<file path="src/rtl/pitch_pkg.sv">
// rtl/pitch_pkg.sv - shared state encoding, score bands and frequency limits for the pitch scorer
package pitch_pkg;

    typedef enum logic [2:0] {
        IDLE,
        CHECK,
        FOLD,
        DIFF,
        GRADE
    } state_t;

    localparam int BAND0 = 10;
    localparam int BAND1 = 7;
    localparam int BAND2 = 4;
    localparam int BAND3 = 1;

    localparam int MIN_FREQ_DEF = 16;
    localparam int MAX_FREQ_DEF = 8000;

endpackage

</file>
<file path="src/rtl/pitch_band_grader.sv">
// rtl/pitch_band_grader.sv - combinational |sung-ref| to score band lookup, bands widen by one shift each
module pitch_band_grader
    import pitch_pkg::*;
#(
    parameter int W         = 16,
    parameter int SCORE_W   = 4,
    parameter int TOL_SHIFT = 6
) (
    input  logic [W-1:0]       i_diff,
    input  logic [W-1:0]       i_ref,
    output logic [SCORE_W-1:0] o_score
);

    logic [W-1:0] w_tol0;
    logic [W-1:0] w_tol1;
    logic [W-1:0] w_tol2;
    logic [W-1:0] w_tol3;

    assign w_tol0 = i_ref >> TOL_SHIFT;
    assign w_tol1 = i_ref >> (TOL_SHIFT - 1);
    assign w_tol2 = i_ref >> (TOL_SHIFT - 2);
    assign w_tol3 = i_ref >> (TOL_SHIFT - 3);

    always_comb begin
        o_score = '0;
        if (i_diff <= w_tol0) begin
            o_score = SCORE_W'(BAND0);
        end else if (i_diff <= w_tol1) begin
            o_score = SCORE_W'(BAND1);
        end else if (i_diff <= w_tol2) begin
            o_score = SCORE_W'(BAND2);
        end else if (i_diff <= w_tol3) begin
            o_score = SCORE_W'(BAND3);
        end
    end

endmodule

</file>
<file path="src/rtl/pitch_scorer.sv">
// rtl/pitch_scorer.sv - octave-folding graded pitch scorer; PITCH_SCORER_STATS_EN adds score totals
module pitch_scorer
    import pitch_pkg::*;
#(
    parameter int FREQ_W    = 15,
    parameter int SCORE_W   = 4,
    parameter int MIN_FREQ  = MIN_FREQ_DEF,
    parameter int MAX_FREQ  = MAX_FREQ_DEF,
    parameter int MAX_FOLDS = 9,
    parameter int TOL_SHIFT = 6
) (
    input  logic                clk,
    input  logic                rst_n,
    input  logic                enable,
    input  logic                start,
    input  logic [FREQ_W-1:0]   sung_freq_in,
    input  logic [FREQ_W-1:0]   ref_freq_in,
    output logic                busy,
    output logic [SCORE_W-1:0]  score,
    output logic                score_valid,
    output logic signed [4:0]   oct_offset,
`ifdef PITCH_SCORER_STATS_EN
    output logic                err,
    input  logic                clr_stats,
    output logic [15:0]         total_score,
    output logic [11:0]         note_count
`else
    output logic                err
`endif
);

    localparam int SW = FREQ_W + 1;
    localparam logic signed [4:0] L_MAXF = 5'(MAX_FOLDS);

    state_t              r_state;
    state_t              w_next;
    logic                r_go;
    logic [SW-1:0]       r_sung;
    logic [FREQ_W-1:0]   r_ref;
    logic signed [4:0]   r_oct;
    logic                r_err_pend;
    logic [SW-1:0]       r_diff;
    logic [SCORE_W-1:0]  r_score;
    logic signed [4:0]   r_oct_out;
    logic                r_err_out;
    logic                r_valid;

    logic [SW-1:0]       w_ref_ext;
    logic [SW-1:0]       w_hi;
    logic [SW-1:0]       w_lo;
    logic                w_above;
    logic                w_below;
    logic                w_limit;
    logic                w_legal;
    logic                w_start_ok;
    logic [SW-1:0]       w_diff;
    logic [SCORE_W-1:0]  w_grade;

    assign w_ref_ext  = {1'b0, r_ref};
    assign w_hi       = w_ref_ext + (w_ref_ext >> 1);
    assign w_lo       = w_ref_ext - (w_ref_ext >> 2);
    assign w_above    = r_sung > w_hi;
    assign w_below    = r_sung < w_lo;
    assign w_limit    = (r_oct == L_MAXF) || (r_oct == -L_MAXF);
    assign w_legal    = (r_sung >= SW'(MIN_FREQ)) && (r_sung <= SW'(MAX_FREQ)) &&
                        (w_ref_ext >= SW'(MIN_FREQ)) && (w_ref_ext <= SW'(MAX_FREQ));
    assign w_diff     = (r_sung >= w_ref_ext) ? (r_sung - w_ref_ext) : (w_ref_ext - r_sung);
    // r_go marks the accept cycle, so a second start during it is also refused
    assign w_start_ok = start && (r_state == IDLE) && !r_go;

    pitch_band_grader #(
        .W         (SW),
        .SCORE_W   (SCORE_W),
        .TOL_SHIFT (TOL_SHIFT)
    ) u_grader (
        .i_diff  (r_diff),
        .i_ref   (w_ref_ext),
        .o_score (w_grade)
    );

    always_ff @(posedge clk or negedge rst_n) begin
        if (!rst_n) begin
            r_state <= IDLE;
        end else if (enable) begin
            r_state <= w_next;
        end
    end

    always_comb begin
        w_next = r_state;
        case (r_state)
            IDLE:    if (r_go) w_next = CHECK;
            CHECK:   w_next = w_legal ? FOLD : GRADE;
            FOLD:    begin
                if (w_above || w_below) begin
                    w_next = w_limit ? GRADE : FOLD;
                end else begin
                    w_next = DIFF;
                end
            end
            DIFF:    w_next = GRADE;
            GRADE:   w_next = IDLE;
            default: w_next = IDLE;
        endcase
    end

    always_ff @(posedge clk or negedge rst_n) begin
        if (!rst_n) begin
            r_go       <= 1'b0;
            r_sung     <= '0;
            r_ref      <= '0;
            r_oct      <= '0;
            r_err_pend <= 1'b0;
            r_diff     <= '0;
            r_score    <= '0;
            r_oct_out  <= '0;
            r_err_out  <= 1'b0;
            r_valid    <= 1'b0;
        end else if (enable) begin
            r_valid <= 1'b0;
            r_go    <= w_start_ok;
            if (w_start_ok) begin
                r_sung     <= {1'b0, sung_freq_in};
                r_ref      <= ref_freq_in;
                r_oct      <= '0;
                r_err_pend <= 1'b0;
            end
            case (r_state)
                CHECK: if (!w_legal) r_err_pend <= 1'b1;
                FOLD: begin
                    if ((w_above || w_below) && w_limit) begin
                        r_err_pend <= 1'b1;
                    end else if (w_above) begin
                        r_sung <= r_sung >> 1;
                        r_oct  <= r_oct + 5'sd1;
                    end else if (w_below) begin
                        r_sung <= r_sung << 1;
                        r_oct  <= r_oct - 5'sd1;
                    end
                end
                DIFF:  r_diff <= w_diff;
                GRADE: begin
                    r_valid <= 1'b1;
                    if (r_err_pend) begin
                        r_score   <= '0;
                        r_oct_out <= '0;
                        r_err_out <= 1'b1;
                    end else begin
                        r_score   <= w_grade;
                        r_oct_out <= r_oct;
                        r_err_out <= 1'b0;
                    end
                end
                default: ;
            endcase
        end
    end

    assign busy        = r_go || (r_state != IDLE);
    assign score       = r_score;
    assign score_valid = r_valid;
    assign oct_offset  = r_oct_out;
    assign err         = r_err_out;

`ifdef PITCH_SCORER_STATS_EN
    logic [15:0] r_total;
    logic [11:0] r_count;
    logic [16:0] w_sum;

    assign w_sum = {1'b0, r_total} + 17'(r_score);

    always_ff @(posedge clk or negedge rst_n) begin
        if (!rst_n) begin
            r_total <= '0;
            r_count <= '0;
        end else if (enable) begin
            if (clr_stats) begin
                r_total <= '0;
                r_count <= '0;
            end else if (r_valid) begin
                r_total <= w_sum[16] ? 16'hFFFF : w_sum[15:0];
                r_count <= r_count + 12'd1;
            end
        end
    end

    assign total_score = r_total;
    assign note_count  = r_count;
`endif

endmodule

</file>
<file path="config.mk">
export PLATFORM = asap7
export DESIGN_NAME = pitch_scorer
export DESIGN_NICKNAME = d
export VERILOG_FILES = /design/src/rtl/pitch_pkg.sv /design/src/rtl/pitch_band_grader.sv /design/src/rtl/pitch_scorer.sv
export SDC_FILE = /design/constraint.sdc
export NUM_CORES = 1
export LEC_CHECK = 0
export BUFFER_PORTS_ARGS = -buffer_cell BUFx2_ASAP7_75t_R
export CAP_MARGIN = 20
export CORE_AREA = 3 3 17.8 18
export CORNER = TC
export CTS_CLUSTER_SIZE = 10
export DETAILED_ROUTE_END_ITERATION = 16
export DIE_AREA = 0 0 20.8 21
export PLACE_DENSITY_LB_ADDON = 0.25
export SETUP_SLACK_MARGIN = 40.0
export SYNTH_ARGS = -nofsm -noshare
export SYNTH_HDL_FRONTEND = slang
export SYNTH_SLANG_ARGS = --single-unit
export TNS_END_PERCENT = 10
</file>
<file path="constraint.sdc">
# times in ps, capacitances in fF
create_clock -name clk -period 587 [get_ports clk]
set_input_delay 29.35 -clock clk [delete_from_list [all_inputs] [get_ports clk]]
set_output_delay 29.35 -clock clk [all_outputs]
set_load 1 [all_outputs]
</file>
==> results.cfg, run 1 <==
[sta]
fin_crit_sh_pct = 92.4
finalSetupTns_ps = 0
period_minus_slack_ps = 542
setup_violations = 0
rsz0062_at_grt = true
tightest_slew_ps = 209
fmax_mhz = 1840
clock-skew-final_ps = 5.70
maxSlewViolCount = 0
final-hold-violation-count = 0
relSlewSlack_pct = 34.5

[critical_path]
worstPathArrival_ps = 592
cp-start-kind = register
end_kind = register
crit_type = register to register
cp_data_required_time_ps = 637
crit_fanout = 14

[status]
outcome = complete, no violations

[cts]
numCtsBuffers = 9
clk_latency_ps = 69
cts_tree = done
clock-root-buffer = BUFx4
cts_max_level = 3
clockBufferDepth = 2
cts_sinks = 68
clkTransAtPathRegs_ps = 27

[die]
die_width_um = 20.8
fp.dieH_um = 21
core.rowCount = 54
coreArea_sq_um = 215
io_pins = 46
start_util_pct = 63.9
dieArea_sq_um = 437

[global_route]
m3_usage_pct = 18.3
use_m2_pct = 21.3
busiest_layer = M2
grt_use_total_pct = 9.20
grt_max_degree = 59
grt_overflow = 0
grt_pass1_vias = 9851
m4_usage_pct = 3.09
grt_first_pass_wirelength_um = 5270

[synth]
yosysUniqueCellTypes = 47
syn_avg_cell_area_sq_um = 0.123
synth_top_area_share_pct = 18.8
syn_inst = 1119
synth_area_leaders = DFFASRHQNx1 19%, XNOR2x2 6.9%, AO21x1 6.2%, MAJx2 4.9%, NAND2x1 4.8%
ys_seq_area_share_pct = 18.8
syn_area_sq_um = 137
yosysWarnings = 1
synth-seq-cells = 68
yosys.area.top_type = DFFASRHQNx1

[hold_path]
hold_class = primary input to asynchronous set/reset pin

[detailed_routing]
postRouteAntennaNets = 0
drt-total-wl_um = 3460
vias = 11600
dr.pass1.iters = 5
via_per_inst = 8.49
drtIter0Drc = 357
post_drt_wl_per_cell_um = 2.53
drc = 0

[placed_design]
port_buffers = 45
gp_congestion = 0.627
dp_hpwl_um = 2640

[finish]
drive_above_1_share_pct = 41.4
final_nets = 1287
layout_common_cells = 98 x AO21x1, 78 x BUFx2, 74 x NAND2x1
final_core_util_pct = 70.1
final_common_cell = AO21x1
diodes = 0
syn_to_final_growth_pct = 9.74

[flow_run]
cap_violations = 0
==> synth_stat cells (all sizes together) <==
master	instances
AND2	66
AND3	74
AND4	20
AND5	9
AO21	98
AO211	9
AO22	24
AO221	27
AO222	1
AO31	2
AO32	17
AOI21	26
AOI211	2
AOI22	19
AOI221	6
BUF	101
DFFASRHQN	68
FA	1
INV	77
MAJ	51
NAND2	76
NAND3	10
NOR2	36
NOR3	3
OA21	43
OA211	37
OA22	12
OA221	2
OA222	4
OA31	6
OA33	1
OAI21	27
OAI22	5
OR2	14
OR3	29
OR4	19
OR5	3
TIEHI	1
XNOR2	63
XOR2	30
==> worst paths after layout <==
kind / to / cells past startpoint / slack, ps / from
worst max-delay path: r_oct[2]$_DFFE_PN0P_ / 12 / 45 / r_ref[10]$_DFFE_PN0P_
worst min-delay path: r_ref[14]$_DFFE_PN0P_ / 3 / 1 / rst_n
worst max register to register: r_oct[2]$_DFFE_PN0P_ / 12 / 45 / r_ref[10]$_DFFE_PN0P_
worst min register to register: oct_offset[1]$_DFFE_PN0P_ / 1 / 57 / oct_offset[1]$_DFFE_PN0P_
max in group asynchronous: r_diff[9]$_DFFE_PN0P_ / 3 / 525 / rst_n
min in group clk: r_ref[7]$_DFFE_PN0P_ / 4 / 6 / ref_freq_in[7]
==> logic make-up after synthesis <==
kind of cell    Yosys count  share of synthesized area, %
compound gates          368                          32.6
simple gates            359                          24.2
buf+inv                 178                          8.47
xor+xnor                 93                          10.9
flops                    68                          18.8
fa+ha+maj                52                          5.02
other cells               1                        0.0318
==> per-stage QoR <==
step                setup slack (ps)  std cells  cell area (sq um)  hold slack, ps
floorplan                       42.2       1186                140            8.19
global placement                25.2       1295                144            45.5
detailed placement              15.3       1295                144            45.8
CTS                             32.6       1351                149           0.560
global route                    34.7       1365                151            1.78
finish                          44.7       1365                151            1.04
==> routing by layer <==
| metal | up-vias | routed length (um) |
|---|---|---|
| M5 | 0 | 88 |
| M6 | 0 | 0 |
| M4 | 99 | 498 |
| M3 | 947 | 1660 |
| M2 | 6288 | 1210 |
| M1 | 4261 | - |
| M7 | - | 0 |
==> registers in the layout, summed over array words and instances (netlist names) <==
register	cells
err	1
oct_offset	5
r_diff	16
r_err_pend	1
r_go	1
r_oct	5
r_ref	15
r_state	3
r_sung	16
score	4
score_valid	1
==> worst max-delay path, cell delays in order, from the launching register on <==
cell	delay, ps
DFFASRHQNx1	72
BUFx3	40
XNOR2x2	56
NAND2x1	39
OR2x2	32
OA21x2	24
XNOR2x2	41
AO22x1	27
OR5x1	52
AO21x1	40
NAND2x1	32
AO221x1	30
OA222x2	33
==> repair_timing <==
item                       in CTS  in global routing
setup endpoints to repair      28                 22
setup buffers                   8                 11
pin swaps                       1                  3
hold endpoints to repair       47                  1
gates cloned                    1                  2
resized for setup               3                  7
hold buffers                   31                  1
==> layout make-up <==
type,count,area [sq um]
Clock buffer,9,0.919
Clock inverter,7,0.933
Fill cell,1166,64.2
Inverter,77,3.46
Multi-Input combinational cell,874,100
Sequential cell,68,25.8
Tap cell,108,3.15
Tie cell,68,2.97
Timing Repair Buffer,154,13.3
Power of run 1 is not shown: default switching activity piles up to over one toggle a cycle in this logic, so the estimate is an artifact.
==> run 2: changes to the inputs <==
--- a/config.mk
+++ b/config.mk
@@ -13,6 +13,7 @@
 export DETAILED_ROUTE_END_ITERATION = 16
 export DIE_AREA = 0 0 20.8 21
 export PLACE_DENSITY_LB_ADDON = 0.25
+export REMOVE_ABC_BUFFERS = 1
 export SETUP_SLACK_MARGIN = 40.0
 export SYNTH_ARGS = -nofsm -noshare
 export SYNTH_HDL_FRONTEND = slang
==> results.cfg, run 2 (synthesis gave the netlist of run 1 again) <==
[global_route]
grt_first_pass_wirelength_um = 5220
grt_max_degree = 69
grt_use_total_pct = 9.10
grt_overflow = 0
grt_pass1_vias = 9821

[placed_design]
port_buffers = 45
dp_hpwl_um = 2630
gp_congestion = 0.614
dp_cells = 1295
place_ws_ps = 32.4

[critical_path]
path_cells = BUFx6f > XNOR2x2 > AND2x2 > AO32x1 > OA211x2 > OA211x2 > AO211x2 > NAND2x1 > BUFx3 > AO21x1 > AO221x1 > XOR2x2 > AO21x1
end_kind = register
slowest_delay_ps = 63
cp_slowest_cell = DFFASRHQNx1
crit_fanout = 19
crit_cells = 13
cpLargestDelayFamily = compound AO/OA/AOI/OAI gates
reg2regPathDepth = 13
r2r-start = r_ref[3]$_DFFE_PN0P_
startpoint = r_ref[3]$_DFFE_PN0P_
worstPathArrival_ps = 590
cp_data_required_time_ps = 638
cp-start-kind = register
crit_type = register to register
path_buf_inv = 2

[detailed_routing]
drt-total-wl_um = 3450
drtIter0Drc = 334
dr.pass1.iters = 4
m2_length_um = 1210
postRouteAntennaNets = 0
wl_m3_um = 1760
post_drt_wl_per_cell_um = 2.55
vias = 11500
drc = 0
via_per_inst = 8.49
route.m4.wl_um = 421

[die]
fp.dieH_um = 21
dieArea_sq_um = 437
start_util_pct = 63.9
io_pins = 46
coreArea_sq_um = 215
core.rowCount = 54
die_width_um = 20.8

[cts]
cts_max_level = 3
clk_latency_ps = 68
clkTransAtPathRegs_ps = 28
clock-root-buffer = BUFx4
numCtsBuffers = 9
clockBufferDepth = 2
cts_tree = done
cts_sinks = 68

[flow_run]
cap_violations = 0

[sta]
relSlewSlack_pct = 26.6
period_minus_slack_ps = 539
fin_crit_sh_pct = 91.8
rsz0062_at_grt = true
tightest_slew_ps = 235
fin_ws_ps = 47.9
fmax_mhz = 1860
setup_violations = 0
clock-skew-final_ps = 5.82
maxSlewViolCount = 0
final-hold-violation-count = 0

[status]
outcome = complete, no violations

[hold_path]
hold_class = primary input to register
worstHoldStart = sung_freq_in[14]
hold-path-cell-count = 3

[finish]
final_common_cell = AO21x1
final_core_util_pct = 69.8
final_nets = 1275
reg_top3 = r_diff x16, r_sung x16, r_ref x15
diodes = 0
drive_above_1_share_pct = 41.0
syn_to_final_growth_pct = 9.27
layout_common_cells = 97 x AO21x1, 76 x NAND2x1, 74 x BUFx2
finalNonFillerCells = 1353
==> run 2: cell count changes in the layout (fill, tap and decap cells not counted), moves of 2 or more <==
| cell | before | now |
|---|---|---|
| BUFx3 | 61 | 53 |
| BUFx2 | 78 | 74 |
| INVx1 | 71 | 68 |
| INVx2 | 6 | 9 |
| BUFx12f | 0 | 2 |
| BUFx6f | 12 | 14 |
| INVx6 | 3 | 1 |
| NAND2x1 | 74 | 76 |
| NAND2x2 | 2 | 0 |
==> run 2: final timing paths <==
check                                             to  slack [ps]
max                           r_diff[11]$_DFFE_PN0P_          48
min                           r_sung[14]$_DFFE_PN0P_           3
max reg2reg                   r_diff[11]$_DFFE_PN0P_          48
min reg2reg                oct_offset[1]$_DFFE_PN0P_          55
max in group asynchronous      r_sung[8]$_DFFE_PN0P_         518
min in group asynchronous            err$_DFFE_PN0P_          11
==> run 2: area by class of cell <==
class	count	area [sq um]
inverter	77	3.50
timing repair buffer	143	12.6
tie	68	2.97
multi-input combinational	873	100
clock inverter	7	1.14
fill	1170	64.9
clock buffer	9	0.919
tap	108	3.15
sequential	68	25.8
==> run 2: repair_timing <==
item	4_1_cts	5_1_grt
hold buffers	29	0
hold endpoints to repair	29	0
cloned	0	1
endpoints found under the setup margin	17	24
gates resized for setup	2	11
pin swaps	1	2
setup buffers	4	8
==> run 2: through the flow <==
step | instance area (sq um) | hold slack (ps) | setup TNS, ps
after floorplan | 132 | 8.19 | -2799
after detailed placement | 144 | 57.3 | 0
after global routing | 150 | 0.511 | 0
final | 150 | 3.21 | 0
after global placement | 144 | 56.5 | 0
after CTS | 149 | 2.16 | 0
==> run 2: layer usage <==
layer / up-vias / GRT usage, % / share of wire [%]
M6: 0 / 0 / 0
M5: 0 / 1.45 / 1.8
M4: 55 / 2.35 / 12
M3: 781 / 19.4 / 51
M7: - / 0 / 0
M2: 6413 / 20.4 / 35
M1: 4235 / - / -
==> run 2: worst reg2reg max path, stage delays in order, from the launching register on <==
cell and delay [ps]:
DFFASRHQNx1 63, BUFx6f 30, XNOR2x2 51, AND2x2 21
AO32x1 38, OA211x2 39, OA211x2 38, AO211x2 34
NAND2x1 57, BUFx3 45, AO21x1 28, AO221x1 35
XOR2x2 26, AO21x1 18
Power of run 2 is left out for the same reason.
==> run 3: changes to the inputs <==
==> constraint.sdc (replaced) <==
# times in ps, capacitances in fF
create_clock -name clk -period 565 [get_ports clk]
set_input_delay 28.25 -clock clk [delete_from_list [all_inputs] [get_ports clk]]
set_output_delay 28.25 -clock clk [all_outputs]
set_load 1 [all_outputs]
==> results.cfg, run 3 (synthesis gave the netlist of run 1 again) <==
[cts]
clk_latency_ps = 68
clkTransAtPathRegs_ps = 29
cts_sinks = 68
cts_tree = done
numCtsBuffers = 9
clock-root-buffer = BUFx4
clockBufferDepth = 2
cts_max_level = 3

[placed_design]
port_buffers = 45
gp_congestion = 0.615
dp_hpwl_um = 2660
place_area_sq_um = 145

[finish]
n_fill_cell = 1138
final_nets = 1304
diodes = 0
drive_above_1_share_pct = 42.5
layout_common_cells = 97 x AO21x1, 75 x BUFx2, 75 x BUFx3
final_area_sq_um = 153
reg_top3 = r_diff x16, r_sung x16, r_ref x15
final_common_cell = AO21x1
syn_to_final_growth_pct = 11.4

[detailed_routing]
post_drt_wl_per_cell_um = 2.56
via_per_inst = 8.45
vias = 11700
dr.pass1.iters = 4
drtIter0Drc = 388
drt-total-wl_um = 3540
postRouteAntennaNets = 0
drc = 0

[die]
fp.dieH_um = 21
core.rowCount = 54
start_util_pct = 63.9
coreArea_sq_um = 215
dieArea_sq_um = 437
io_pins = 46
die_width_um = 20.8

[sta]
rsz0062_at_grt = true
fmax_mhz = 1860
tightest_slew_ps = 247
fin_hold_ws_ps = -2.53
final-hold-violation-count = 2
fin_crit_sh_pct = 95.1
period_minus_slack_ps = 537
setup_violations = 0
maxSlewViolCount = 0
relSlewSlack_pct = 22.7
clock-skew-final_ps = 5.51

[critical_path]
crit_cells = 14
worstPathArrival_ps = 587
crit_type = register to register
path_cells = BUFx6f > OR2x2 > OA33x2 > AO22x2 > AO21x1 > XNOR2x1 > AO221x1 > AO211x2 > AND3x4 > OR4x1 > OAI21x1 > BUFx3 > OA21x2 > OA222x2
r2r-start = r_ref[1]$_DFFE_PN0P_
cp-start-kind = register
reg2reg_to = r_sung[14]$_DFFE_PN0P_
cpLargestDelayFamily = compound AO/OA/AOI/OAI gates
r2r_slack_ps = 28
end_kind = register
reg2regPathDepth = 14
cp_data_required_time_ps = 615
slowest_delay_ps = 74
cp_slowest_cell = DFFASRHQNx1
path_buf_inv = 2
crit_fanout = 8

[status]
violations = negative hold slack
outcome = complete, but fails checks

[global_route]
grt_max_degree = 69
grt_overflow = 0
grt_pass1_vias = 10000
grt_use_total_pct = 9.39
grt_first_pass_wirelength_um = 5350

[hold_path]
hold_class = primary input to asynchronous set/reset pin

[flow_run]
cap_violations = 0
run 3: cell types whose count changed in the layout (fill, tap and decap cells not counted), sizes merged:
cell     delta
BUF        +29
CKINVDC     -1
INV         +1
run 3: worst max path at each step:
stage	start	endpoint	slack, ps
after floorplan	r_ref[8]$_DFFE_PN0P_	r_oct[2]$_DFFE_PN0P_	-173
after global placement	r_ref[4]$_DFFE_PN0P_	r_sung[14]$_DFFE_PN0P_	21
after detailed placement	r_ref[6]$_DFFE_PN0P_	r_sung[2]$_DFFE_PN0P_	9
after CTS	r_ref[8]$_DFFE_PN0P_	r_sung[4]$_DFFE_PN0P_	38
after global routing	r_ref[1]$_DFFE_PN0P_	r_sung[14]$_DFFE_PN0P_	23
final	r_ref[1]$_DFFE_PN0P_	r_sung[14]$_DFFE_PN0P_	28
run 3: what timing repair did:
| action | in CTS | in global routing |
|---|---|---|
| pin swaps | 5 | 8 |
| gates cloned | 2 | 1 |
| gates resized for setup | 13 | 5 |
| hold buffers | 29 | 1 |
| endpoints found under the setup margin | 26 | 23 |
| setup buffers | 17 | 10 |
| endpoints found under the hold margin | 29 | 1 |
run 3: layout make-up:
type	count	area, sq um	area share, %
tap	108	3.15	2.06
tie	68	2.97	1.94
timing repair buffer	172	15.5	10.1
sequential	68	25.8	16.8
clock inverter	7	0.948	0.619
multi-input combinational	873	100	65.6
inverter	77	3.47	2.27
clock buffer	9	0.919	0.600
run 3: per-layer routing:
metal / up-vias / part of all wire, % / routed length, um / GRT usage, %
M1: 4293 / - / - / -
M2: 6337 / 32 / 1140 / 20.5
M3: 967 / 51 / 1810 / 20.1
M4: 82 / 14 / 492 / 2.68
M5: 2 / 2.6 / 92 / 1.87
M6: 0 / 0.057 / 2 / 0
M7: - / 0 / 0 / 0
run 3: stage by stage:
step                hold WS, ps  utilization [%]  instances  setup WS [ps]  setup TNS (ps)
floorplan                  7.09                -       1085           -173           -3609
global placement           56.6             67.5       1306           21.4               0
detailed placement         57.1             67.5       1306           9.19               0
CTS                       0.980             70.6       1370           38.4               0
global route               2.19             71.2       1382           22.7               0
finish                    -2.53             71.2       1382           27.8               0
Power of run 3 is left out for the same reason.
